`src/rtl/hash_req_scheduler.sv`:
```
// Round-robin scheduler sharing one hash core between requesters.
// Streams the granted message, waits for the digest, watchdog on WAIT.
module hash_req_scheduler #(
   parameter int NUM_REQ = 4,
   parameter int LEN_W   = 64,
   parameter int TIMEOUT = 1024
) (
   input  logic                     clk,
   input  logic                     rst_n,
   input  logic [NUM_REQ-1:0]       req,
   input  logic [NUM_REQ*LEN_W-1:0] req_len,
   input  logic [NUM_REQ*8-1:0]     req_byte,
   input  logic [NUM_REQ-1:0]       req_byte_valid,
   output logic [NUM_REQ-1:0]       req_byte_ready,
   output logic [NUM_REQ-1:0]       grant,
   output logic [NUM_REQ-1:0]       done_o,
   output logic [NUM_REQ-1:0]       err_o,
   output logic [31:0]              digest_o,
   output logic                     core_M_valid,
   output logic [7:0]               core_M,
   output logic [LEN_W-1:0]         core_input_lenght,
   input  logic                     core_hash_ready,
   input  logic [31:0]              core_digest
);

   localparam int IW = $clog2(NUM_REQ);
   localparam int CW = $clog2(TIMEOUT + 1);

   typedef enum logic [2:0] {
      S_IDLE, S_FEED, S_WAIT, S_RESP, S_ABORT
   } state_t;

   state_t           state, state_nx;
   logic [IW-1:0]    rr, gidx, pick, g_next;
   logic             pick_ok;
   logic [LEN_W-1:0] remaining, pick_len;
   logic [CW-1:0]    wcnt;
   logic             accept, sel_valid;
   logic [7:0]       sel_byte;

   function automatic logic [NUM_REQ-1:0] oh(input logic [IW-1:0] i);
      oh    = '0;
      oh[i] = 1'b1;
   endfunction

   // First requester at or after the round-robin pointer
   always_comb begin : arb
      logic [IW:0] sum;
      pick    = '0;
      pick_ok = 1'b0;
      sum     = '0;
      for (int k = 0; k < NUM_REQ; k++) begin
         sum = {1'b0, rr} + (IW+1)'(k);
         if (sum >= (IW+1)'(NUM_REQ))
            sum = sum - (IW+1)'(NUM_REQ);
         if (!pick_ok && req[sum[IW-1:0]]) begin
            pick    = sum[IW-1:0];
            pick_ok = 1'b1;
         end
      end
      pick_len = req_len[int'(pick)*LEN_W +: LEN_W];
   end

   // Owner's byte lane, handshake and pointer advance
   always_comb begin
      sel_valid      = req_byte_valid[gidx];
      sel_byte       = req_byte[int'(gidx)*8 +: 8];
      accept         = (state == S_FEED) && (remaining != '0)
                       && sel_valid;
      req_byte_ready = accept ? oh(gidx) : '0;
      g_next         = (gidx == IW'(NUM_REQ - 1)) ? '0 : gidx + 1'b1;
   end

   // State register
   always_ff @(posedge clk) begin
      if (!rst_n) state <= S_IDLE;
      else        state <= state_nx;
   end

   // Next-state logic; ready is ignored on the first WAIT cycle
   always_comb begin
      state_nx = state;
      unique case (state)
         S_IDLE:  if (pick_ok) state_nx = S_FEED;
         S_FEED: begin
            if (remaining == '0)
               state_nx = S_WAIT;
            else if (accept && remaining == LEN_W'(1))
               state_nx = S_WAIT;
         end
         S_WAIT: begin
            if (wcnt != '0 && core_hash_ready)
               state_nx = S_RESP;
            else if (wcnt == CW'(TIMEOUT - 1))
               state_nx = S_ABORT;
         end
         S_RESP:  state_nx = S_IDLE;
         S_ABORT: state_nx = S_IDLE;
         default: state_nx = S_IDLE;
      endcase
   end

   // Registered outputs and job bookkeeping
   always_ff @(posedge clk) begin
      if (!rst_n) begin
         grant             <= '0;
         gidx              <= '0;
         rr                <= '0;
         remaining         <= '0;
         wcnt              <= '0;
         done_o            <= '0;
         err_o             <= '0;
         digest_o          <= '0;
         core_M_valid      <= 1'b0;
         core_M            <= '0;
         core_input_lenght <= '0;
      end else begin
         done_o       <= '0;
         err_o        <= '0;
         core_M_valid <= 1'b0;
         core_M       <= '0;
         unique case (state)
            S_IDLE: begin
               if (pick_ok) begin
                  grant             <= oh(pick);
                  gidx              <= pick;
                  core_input_lenght <= pick_len;
                  remaining         <= pick_len;
               end
            end
            S_FEED: begin
               wcnt <= '0;
               if (remaining == '0) begin
                  core_M_valid <= 1'b1;
               end else if (accept) begin
                  core_M_valid <= 1'b1;
                  core_M       <= sel_byte;
                  remaining    <= remaining - 1'b1;
               end
            end
            S_WAIT: begin
               wcnt <= wcnt + 1'b1;
               if (state_nx == S_RESP) begin
                  digest_o <= core_digest;
                  done_o   <= oh(gidx);
               end
               if (state_nx == S_ABORT)
                  err_o <= oh(gidx);
            end
            S_RESP, S_ABORT: begin
               grant <= '0;
               rr    <= g_next;
            end
            default: ;
         endcase
      end
   end

endmodule

```
`config.mk`:
```
export PLATFORM = asap7
export DESIGN_NAME = hash_req_scheduler
export DESIGN_NICKNAME = d
export VERILOG_FILES = /design/src/rtl/hash_req_scheduler.sv
export SDC_FILE = /design/constraint.sdc
export NUM_CORES = 1
export LEC_CHECK = 0
export ABC_AREA = 0
export BUFFER_PORTS_ARGS = -buffer_cell BUFx2_ASAP7_75t_R
export CAP_MARGIN = 20
export CORE_MARGIN = 1.5
export CORE_UTILIZATION = 50
export CORNER = BC
export CTS_CLUSTER_DIAMETER = 15
export DETAILED_ROUTE_END_ITERATION = 6
export PLACE_DENSITY_LB_ADDON = 0.3
export SLEW_MARGIN = 20
export SYNTH_ARGS = -nofsm -noshare
export SYNTH_HDL_FRONTEND = slang
export SYNTH_SLANG_ARGS = --single-unit
```
`constraint.sdc`:
```
# times in ps, capacitances in fF
create_clock -name clk -period 330 [get_ports clk]
set_clock_uncertainty 15 [all_clocks]
set_input_delay 16.5 -clock clk [delete_from_list [all_inputs] [get_ports clk]]
set_output_delay 16.5 -clock clk [all_outputs]
set_load 10 [all_outputs]
```
Yosys cells after proc, flatten, opt, wreduce, memory -nomap -nowiden
Index checks and enable logic that the tools add are counted.

storage, ports and cells
  input port bits = 331
  register bits after elaboration = 199
  output and inout port bits = 121
  word-level logic and storage cells = 122

cells by class
  bitwise operators = 3
  order comparisons = 12
  $add $sub $neg = 10
  shift-type cells = 2
  reductions and logical operators = 28
  mux-type cells = 43
  eq/ne operators = 12

operator list
  cell                   number
  $shiftx 256x9->64      1
  $mux 64                3
  $pmux 64 s2            1
  $eq 64x1->1 const B    1
  $logic_not 64->1       1
  $reduce_bool 64->1     1
  $sub 64x1->64 const B  1
  $shiftx 32x6->8        1
  $pmux 11 s2            1
  $lt 2x3->1 const B     6
  $mux 2                 9
  $mux 3                 5
  $mux 1                 13
  $add 11x1->11 const B  1
  $eq 11x10->1 const B   1
  $reduce_bool 11->1     1
  $bmux 1 s2             5
  $eq 3x2->1 const B     3
  $ge 3x3->1 const B     3
  $logic_and 1x1->1      9
  $pmux 3 s3             1
  $mux 4                 2
  $pmux 4 s2             1
  $reduce_and 2->1       4
  other kinds (19)       35

Depth between registers and ports, before layout
Gate-level depths: netlist (run 1).

  depth in word-level cells = 20
  gate-level depth with buffers = 10
  depth with buffers taken out = 7

Worst setup path after synthesis (run 1)
Ideal clock, no wire load.

  path kind = register to register
  start point = register remaining[16]
  end point = register remaining[57]
  stages on the path, launching flop included = 10
  clock period less this slack = 283.5 ps
  arrival time = 258.4 ps
  buffers on the path = 2
  data required time = 304.9 ps
  path slack = 46.5 ps
  setup time = 10.1 ps
  path through = DFFHQNx1 > AND4x1 > AND5x1 > AND5x2 > NOR2x2 > OR2x2 > BUFx6f > BUFx12f > AO21x1 > OA211x2

on the way
  longest elaborated chain between the ends = 5
  elaborated cells between the ends (all ways) = 11
  those cells by class = add/sub: 1; eq/ne: 2; mux: 3; reduce/logical: 5

ends and longest elaborated chain
  what                                                   line  text
  start: declaration                                     36    logic [LEN_W-1:0] remaining, pick_len;
  start signal: assignment                               128   remaining <= pick_len;
  start signal: assignment                               138   remaining <= remaining - 1'b1;
  branches (longest 5 deep; another with $sub 64x1->64)  --

Several ways; the timed one is not identified. The select of a mux whose other input is x is not followed.
A chain may end at the register's enable or synchronous reset.

Final worst setup path (run 1)
  start point = register remaining[17]
  end point = register remaining[18]

The elaborated chain is that of the path after synthesis.

==> run metrics, run 1 <==
outcome completed; Critical Path RT roughly 370 ps; Cell variety after synth 41; CORE AREA roughly 380 sq um; Compound-Gate Fraction of Synth Area 40.5%; TritonRoute pass-1 iters 6; Initial Util between 50% and 60%; vias in the first global route between 15000 and 20000; setup bufs post-CTS 0; setup TNS 0 ps; Util after Layout between 60% and 70%; Worst Max-Slew Pin Slew between 200 and 250 ps; Peak VDD IR 5.51 mV; Top-Level Pins about 450; Iteration-0 DRC Markers between 600 and 700; DR DRC count 0; Final min period approximately 330 ps; combinational family with the most area after synthesis compound AO/OA/AOI/OAI gates; # port buffers about 450; post-synthesis simple-gate area fraction 18.2%; syn_nets just over 2000; Clk Latency, worst-skew pair slightly below 70 ps; RSZ-0062 raised after global routing false; Num CTS Buffers 17; Final period util 98.7%; pwr dens between 10000 and 15000 mW/mm^2; Worst Path Class, Setup reg -> reg; Adder-Cell Fraction of Synth Area 0%; placed inst area 225 sq um; register bit total from synthesis approximately 200; M4 WL about 1.3 mm; Fin. Hold Viols 0; slowest stage cell, crit path DFFHQNx1; H-Tree Depth 4; Synth Flop Type DFFHQNx1; Critical Path Sink Type flop; Ys Warns 1; sequential-to-total area share from yosys stat roughly 30%; synth top area cells DFFHQNx1 (30%), OA211x2 (14%), AO21x1 (13%); RR Startpoint remaining[17]; grt ovf 0; cell-by-cell trace of the critical path AND4x2 -> AND5x1 -> AND5x2 -> NOR2x2 -> OR2x2 -> BUFx3 -> OAI21x1 -> AO33x2 -> BUFx2; setup violators final 0; Worst Hold Class in -> reg; critical path startpoint remaining[17]; Post-Layout Inst Area between 200 and 300 sq um; top sig layer M5; Mean Syn Cell Area around 0.12 sq um; Non-Filler Instances 2674; Routed Wire Length 7.48 mm; Overall Power approximately 0.0032 W; Die Y approximately 23 um; Post-synth ARST share 0%; Via Count roughly 21000; CP peak stage delay between 40 and 50 ps; CTS clk-pin slew, worst paths a little under 20 ps; Final GP Congestion approximately 0.61; post-synth top area cell DFFHQNx1; die width between 20 and 25 um; max-cap violations 0; worst path bufs/invs 2; CP top delay family simple AND/OR/NAND/NOR gates; overall routing resource usage between 10% and 20%; Worst setup SP type flop; post-DP HPWL 5.04 mm; Root Buffer BUFx4; M3 Wirelength 3.54 mm; Mapped Cells between 1500 and 2000; final net count approximately 2800; first-pass GRT wire length about 11 mm; relative slew slack around a third; xor/xnor share of the synthesized area less than 1%; drt wl/cell roughly 2.8 um; largest net degree at the start of global routing 82; Final ANT Viol Nets 0; worst hold start req_byte[7]; final slew viol count 0; Die ar. roughly 500 sq um; WL M2 2.22 mm; Synth top area share roughly 30%; Area Overhead vs Synth 37.2%; Max Freq slightly above 3 GHz; clk sinks between 150 and 200; leakage between 150 and 200 nW; share of cells above drive strength 1 between 60 and 70%; diode count 0; Post-Syn Area about 190 sq um; clock buffer depth 2; CTS tree built; Crit path arrival time 369 ps; DR vias/cell around 8.0; crit path max fanout 15; placed cell count about 2200; # rows just over 70
## sequential cells by signal (all words and copies together), names as in the netlist
register / cells
done_o: 4
wcnt: 11
core_input_lenght: 64
core_M: 8
grant: 4
gidx: 2
err_o: 4
state: 3
remaining: 64
core_M_valid: 1
digest_o: 32
rr: 2
## report_power, final
| part | internal, W | switching [W] |
|---|---|---|
| Sequential | 0.00102 | 0.0000537 |
| Combinational | 0.000607 | 0.000619 |
| Clock | 0.000483 | 0.000411 |
## Yosys cell counts (7+ instances only)
| master | number |
|---|---|
| AO21x1 | 297 |
| OA211x2 | 232 |
| DFFHQNx1 | 199 |
| INVx1 | 194 |
| BUFx2 | 149 |
| AND2x2 | 137 |
| OR2x2 | 66 |
| AND3x1 | 56 |
| AO32x1 | 44 |
| OA21x2 | 44 |
| AOI21x1 | 38 |
| NAND2x1 | 35 |
| AND4x1 | 34 |
| OAI21x1 | 25 |
| OR3x1 | 18 |
| AOI211x1 | 15 |
| AND5x1 | 14 |
| AO22x1 | 14 |
| NOR2x1 | 12 |
| OA22x2 | 9 |
| OR4x1 | 7 |
## layer usage
layer / track usage [%] / vias to the layer above
M5: 5.72 / 0
M3: 33.9 / 2301
M4: 7.11 / 300
M2: 34.1 / 11033
M6: 0 / 0
M1: - / 7705
M7: 0 / -
## worst register-to-register path: stages (launching register included)
cell	delay (ps)
DFFHQNx1	49
AND4x2	37
AND5x1	35
AND5x2	35
NOR2x2	17
OR2x2	40
BUFx3	41
OAI21x1	9
AO33x2	23
BUFx2	14
## final timing paths
| path | to | slack, ps | cells past startpoint |
|---|---|---|---|
| worst max-delay path | remaining[18] | 4 | 9 |
| worst min register to register | remaining[58] | 31 | 1 |
| worst min-delay path | core_M[7] | 0.4 | 6 |
| worst max register to register | remaining[18] | 4 | 9 |
## kinds of logic (layout without fill, tap and decap cells)
logic type	Yosys count	in the layout
simple gates	386	386
buf+inv	354	1203
flops	199	199
xor+xnor	7	7
compound gates	735	735
## timing repair
item                                    CTS  global route
hold buffers                            442            25
endpoints found under the setup margin    0            10
gates resized for setup                   0             3
hold endpoints to repair                178            24
## metrics by stage
step	setup slack (ps)	hold WS (ps)
final	4.33	0.434
after detailed placement	14.9	29.9
after global routing	0.449	0.175
after floorplan	46.5	13.1
after global placement	16.1	29.4
after CTS	5.71	-7.72
## cells in the final DEF, fill, tap and decap left out, types with 2 or more instances in the layout
| cell type | instances |
|---|---|
| AND4x1 | 33 |
| OA22x2 | 9 |
| OA21x2 | 44 |
| BUFx3 | 44 |
| INVx1 | 194 |
| AND3x1 | 56 |
| XOR2x2 | 2 |
| OR2x2 | 66 |
| DFFHQNx1 | 198 |
| BUFx10 | 16 |
| BUFx24 | 4 |
| AO22x1 | 13 |
| BUFx2 | 919 |
| AO33x2 | 3 |
| AND5x1 | 14 |
| NOR2x1 | 12 |
| BUFx6f | 15 |
| OR3x1 | 17 |
| AND4x2 | 2 |
| AOI21x1 | 38 |
| AND2x2 | 137 |
| OAI22x1 | 6 |
| OA211x2 | 232 |
| NOR2x2 | 2 |
| OAI21x1 | 25 |
| AOI221x1 | 2 |
| INVx6 | 4 |
| INVx8 | 2 |
| AO21x1 | 295 |
| NAND2x1 | 34 |
| XNOR2x2 | 5 |
| OR4x1 | 7 |
| AOI211x1 | 15 |
| AO21x2 | 2 |
| AO32x1 | 44 |
## layout make-up
type,instances,area [sq um]
Multi-Input combinational cell,1128,115
Tap cell,144,4.20
Inverter,194,8.49
Fill cell,1763,116
Clock buffer,22,5.19
Timing Repair Buffer,977,73.0
Clock inverter,10,1.85
Sequential cell,199,58.0
No activity file was read; power rests on OpenSTA's default activity.
==> run 2, diff against run 1 <==
ABC_AREA = 1   (was 0)
RECOVER_POWER = 25   (was unset)
==> run 2 against run 1 <==
Compared with the run above:
- synthesized area rose by 15%
- largest cell class unchanged
- die area grew 13%
- critical endpoint is now core_input_lenght[18]
- utilization grew 6.0 points
- critical path type unchanged
- via count is 11% higher
==> run metrics, run 2 <==
WHS Path Cells 7; die width approximately 24 um; DR vias/cell around 6.7; leakage around 200 nW; RSZ-0062 raised after global routing true; clk sinks ~200; clock power share between 20% and 30%; syn_nets around 2400; Die ar. around 600 sq um; Iteration-0 DRC Markers around 220; Final period util between 90 and 100%; Int Pwr 0.00204 W; Seq pwr share roughly a third; post-DP HPWL around 4.5 mm; placed cell count 2628; first-pass GRT wire length between 10 and 15 mm; pwr dens around 10000 mW/mm^2; # rows between 70 and 80; Cell variety after synth 37; Critical Path RT around 370 ps; Routed Wire Length ~8 mm; Post-synth ARST share 0%; CORE AREA between 400 and 500 sq um; Worst Max-Slew Pin Slew between 150 and 200 ps; Via Count between 20000 and 25000; share of cells above drive strength 1 50.5%; setup violators final 0; overall routing resource usage between 10% and 20%; Max Freq between 3 and 4 GHz; M3 Wirelength between 3 and 4 mm; crit path max fanout 71; diode count 0; worst r2r path cells 11; Root Buffer BUFx4; CTS tree built; Critical Path Sink Type flop; most common cell after layout, fill and taps aside BUFx2; drt wl/cell about 2.2 um; Ys Warns 1; Crit path arrival time between 300 and 400 ps; Setup WS pre-CTS around 6.6 ps; grt ovf 0; DR DRC count 0; Initial Util 50.9%; Mapped Cells just over 2000; CTS clk-pin slew, worst paths between 15 and 20 ps; Peak VDD IR 4.99 mV; largest registers core_input_lenght (64), remaining (64), digest_o (32); post-synth top area cell DFFHQNx1; final slew viol count 0; most frequent cells in the layout BUFx2 (1288), INVx1 (414), AOI21x1 (254); Worst setup SP type flop; register bit total from synthesis roughly 200; Comb pwr share 45.5%; vias in the first global route a little over 20000; worst hold start req_len[74]; Area Overhead vs Synth 48.3%; Worst Path Class, Setup reg -> reg; Fin. Hold Viols 0; # port buffers approximately 450; top-count cell post-synth INVx1; Post-Syn Area 224 sq um; relative slew slack 43.3%; final net count approximately 3700; worst hold endpoint core_input_lenght[10]; H-Tree Depth 4; Post-Layout Inst Area between 300 and 400 sq um; outcome completed; M4 WL 920 um; sequential-to-total area share from yosys stat between 20% and 30%; worst setup slack after layout 1.60 ps; max-cap violations 0; Num CTS Buffers 17; Post-synth top cells INVx1 (420), AOI21x1 (254), OAI21x1 (230); synth top area cells DFFHQNx1 (26%), AOI21x1 (13%), OAI21x1 (12%); Reg2Reg Setup Slack between 1.5 and 2 ps; Worst Hold Class in -> reg; sw power around 0.0013 W; Top-Level Pins between 400 and 500; Final min period between 300 and 400 ps; Net Sw Frac between 30 and 40%; largest net degree at the start of global routing around 70; Synth top area share about a quarter; Non-Filler Instances around 3500; WL M2 about 2.4 mm; RR Startpoint rr[0]; Die Y about 24 um; reg-to-reg endpoint core_input_lenght[18]; Mean Syn Cell Area 0.108 sq um; clock buffer depth 2; Final ANT Viol Nets 0; Clk Latency, worst-skew pair 68 ps; placed inst area roughly 260 sq um; Synth Flop Type DFFHQNx1; TritonRoute pass-1 iters 4; Final GP Congestion 0.565; hold slack 2.42 ps
-- run 2: changes by cell type after synthesis, sizes merged, moves of 78 or more --
| cell | before | now |
|---|---|---|
| OA21 | 44 | 156 |
| INV | 194 | 423 |
| AOI21 | 38 | 254 |
| NAND2 | 35 | 225 |
| AO21 | 297 | 53 |
| AND2 | 137 | 59 |
| NOR2 | 14 | 229 |
| OA211 | 232 | 6 |
| OAI21 | 25 | 230 |
-- run 2: critical path: stages (launching register included) --
cell and delay (ps):
DFFHQNx1 47, BUFx6f 20, NOR2x1 15, NOR2x1 15, NOR2x1 15, INVx2 10, OAI21x1 17, NOR2x2 13
BUFx6f 31, OA21x2 37, OA21x2 16, BUFx2 14
-- run 2: what timing repair did --
action                                 in CTS  in global routing
resized for setup                           2                 23
hold buffers                              536                306
setup buffers                               1                 23
endpoints found under the hold margin     179                157
setup endpoints to repair                   4                102
pin swaps                                   0                 11
gates cloned                                0                  2
-- run 2: worst max-delay path by stage --
| stage | depth (start not counted) | slack (ps) | to | start |
|---|---|---|---|---|
| 6_report | 11 | 2 | core_input_lenght[18] | rr[0] |
| 5_1_grt | 16 | -6 | core_input_lenght[7] | rr[0] |
| 4_1_cts | 16 | 2 | remaining[12] | rr[0] |
| 3_5_place_dp | 14 | 7 | remaining[24] | rr[0] |
| 3_3_place_gp | 13 | 9 | core_input_lenght[24] | rr[0] |
| 2_1_floorplan | 12 | 20 | remaining[61] | remaining[0] |
-- run 2: final cells by class --
| class | instances | area [sq um] |
|---|---|---|
| clock inverter | 15 | 3.05 |
| tap | 154 | 4.49 |
| inverter | 423 | 18.7 |
| clock buffer | 17 | 3.37 |
| fill | 1790 | 108 |
| sequential | 199 | 58.0 |
| multi-input combinational | 1326 | 137 |
| timing repair buffer | 1394 | 107 |
-- run 2: logic make-up (layout without fill, tap and decap cells) --
kind of cell,Yosys count,after routing,synth area share (%)
compound gates,722,722,36.2
simple gates,582,582,23.5
buf+inv,551,1849,12.8
flops,199,199,26.0
xor+xnor,22,22,1.58
-- run 2: layer usage --
metal | up-vias | part of all wire, % | track usage (%)
M5 | 8 | 6.1 | 4.35
M7 | - | 0.13 | 0
M2 | 12336 | 31 | 28.5
M3 | 1867 | 51 | 28.5
M4 | 404 | 12 | 4.00
M6 | 8 | 0 | 0
M1 | 9095 | - | -
-- run 2: through the flow --
stage	util [%]	power, W	TNS (ps)
3_3_place_gp	59.2	0.00234	0
2_1_floorplan	-	0.00211	0
4_1_cts	69.6	0.00323	0
3_5_place_dp	59.2	0.00235	0
6_report	75.5	0.00338	0
5_1_grt	75.5	0.00346	-32.4
-- run 2: power groups by stage --
stage | clock network (W) | logic, W | registers (W)
floorplan | 0 | 0.00100 | 0.00111
global placement | 0 | 0.00123 | 0.00112
detailed placement | 0 | 0.00124 | 0.00112
CTS | 0.000757 | 0.00139 | 0.00109
global route | 0.000784 | 0.00159 | 0.00109
finish | 0.000755 | 0.00154 | 0.00109
==> run 3, diff against run 2 <==
PLACE_DENSITY = 0.86   (was unset)
PLACE_DENSITY_LB_ADDON = unset   (was 0.3)
==> run 3 against run 2 <==
Compared with the run above:
- the run now ends with negative setup slack unresolved
- flip-flop and latch count unchanged
- first-iteration DRC count grew 89%
- fmax shrank 1.5%
- critical endpoint is now remaining[42]
==> run metrics, run 3 (synthesis results as in run 2) <==
Fin. Hold Viols 0; Reg2Reg Setup Slack -4 ps; WHS Path Cells 7; Final min period 334 ps; H-Tree Depth 4; clk sinks 199; Int Pwr about 0.0021 W; leakage 197 nW; Non-Filler Instances approximately 3500; Peak VDD IR 5.63 mV; die width roughly 24 um; clock power share a little under a quarter; Seq pwr share around a third; Net Sw Frac about two fifths; largest registers core_input_lenght (64), remaining (64), digest_o (32); critical path endpoint remaining[42]; # port buffers 451; CTS tree built; Routed Wire Length between 8 and 9 mm; worst r2r path cells 13; pwr dens 10400 mW/mm^2; Critical Path RT approximately 370 ps; TritonRoute pass-1 iters 4; Post-Layout Inst Area approximately 330 sq um; Area Overhead vs Synth 46.4%; hold slack approximately 3.1 ps; Worst setup SP type flop; Crit path arrival time 372 ps; share of cells above drive strength 1 about half; Iteration-0 DRC Markers 413; critical path startpoint remaining[5]; Via Count roughly 25000; failing checks negative setup slack; sw power approximately 0.0013 W; Initial Util a little over 50%; Die Y 24.1 um; # rows slightly below 80; setup TNS -14.7 ps; Comb pwr share 45.3%; CTS clk-pin slew, worst paths roughly 15 ps; Final period util 101%; Die ar. approximately 580 sq um; drt wl/cell between 2 and 2.5 um; DR vias/cell a little over 7; vias in the first global route between 20000 and 25000; reg-to-reg endpoint remaining[42]; Root Buffer BUFx4; max-cap violations 0; overall routing resource usage between 10 and 15%; Util after Layout about 75%; placed inst area roughly 260 sq um; placed cell count about 2600; DR DRC count 0; most common cell after layout, fill and taps aside BUFx2; worst setup slack after layout -3.51 ps; setup violators final 6; first-pass GRT wire length approximately 11 mm; Final ANT Viol Nets 0; largest net degree at the start of global routing just over 70; outcome finished with violations; Clk Latency, worst-skew pair 68 ps; final slew viol count 0; fillers approximately 1500; Max Freq roughly 3 GHz; Num CTS Buffers 17; Worst Path Class, Setup reg -> reg; most frequent cells in the layout BUFx2 (1266), INVx1 (415), AOI21x1 (254); Worst Hold Class in -> reg; post-DP HPWL 4.54 mm; crit path max fanout 29; Worst Max-Slew Pin Slew around 150 ps; grt ovf 0; diode count 0; Critical Path Sink Type flop; relative slew slack between 50% and 60%; final net count 3655; CORE AREA roughly 440 sq um; Final GP Congestion between 0.5 and 0.6; RR Startpoint remaining[5]; Top-Level Pins 452; clock buffer depth 2
## run 3: worst min-delay path by stage
stage	startpoint	to	slack (ps)
2_1_floorplan	core_digest[12]	digest_o[12]	4
3_3_place_gp	core_digest[17]	digest_o[17]	18
3_5_place_dp	core_digest[0]	digest_o[0]	18
4_1_cts	req_len[66]	core_input_lenght[2]	-35
5_1_grt	core_digest[22]	digest_o[22]	-0.5
6_report	core_digest[22]	digest_o[22]	3
## run 3: through the flow
step	worst slack [ps]	total power [W]
after global routing	-9.07	0.00348
after floorplan	19.5	0.00211
after detailed placement	6.46	0.00234
after global placement	11.1	0.00232
after CTS	0.741	0.00323
final	-3.51	0.00340
## run 3: what timing repair did
item / in CTS / in global routing
hold buffers: 532 / 288
setup endpoints to repair: 4 / 124
gates resized for setup: 8 / 21
setup buffers: 2 / 27
hold endpoints to repair: 197 / 158
pin swaps: 1 / 4
## run 3: cell type report
class,instances,area [sq um],share of cell area [%]
Inverter,423,18.7,5.71
Clock buffer,18,3.81,1.16
Timing Repair Buffer,1357,102,31.3
Clock inverter,14,2.60,0.793
Multi-Input combinational cell,1326,137,41.9
Sequential cell,199,58.1,17.8
Tap cell,154,4.49,1.37
## run 3: routing by layer
layer  GRT usage [%]  part of all wire (%)  wire length (um)
M7             0.134                 0.047                 4
M6            0.0208                 0.012                 1
M5              5.49                   6.9               594
M4              4.53                    14              1200
M3              31.5                    50              4300
M2              29.4                    29              2460
## run 3: critical path, stage by stage, from the launching register on
cell	delay, ps
DFFHQNx1	50
NAND2x1	21
NOR2x1	19
NAND2x1	19
NOR2x2	21
NAND2x1	18
OAI21x1	15
BUFx3	20
OAI21x1	16
INVx3	12
BUFx6f	20
AOI21x1	24
OAI21x1	12
AOI21x1	11
## run 3: power groups by stage
stage	Clock [W]	Sequential (W)	Combinational, W
5_1_grt	0.000799	0.00109	0.00158
4_1_cts	0.000771	0.00109	0.00137
3_5_place_dp	0	0.00112	0.00122
3_3_place_gp	0	0.00112	0.00121
6_report	0.000772	0.00109	0.00154
2_1_floorplan	0	0.00111	0.00100
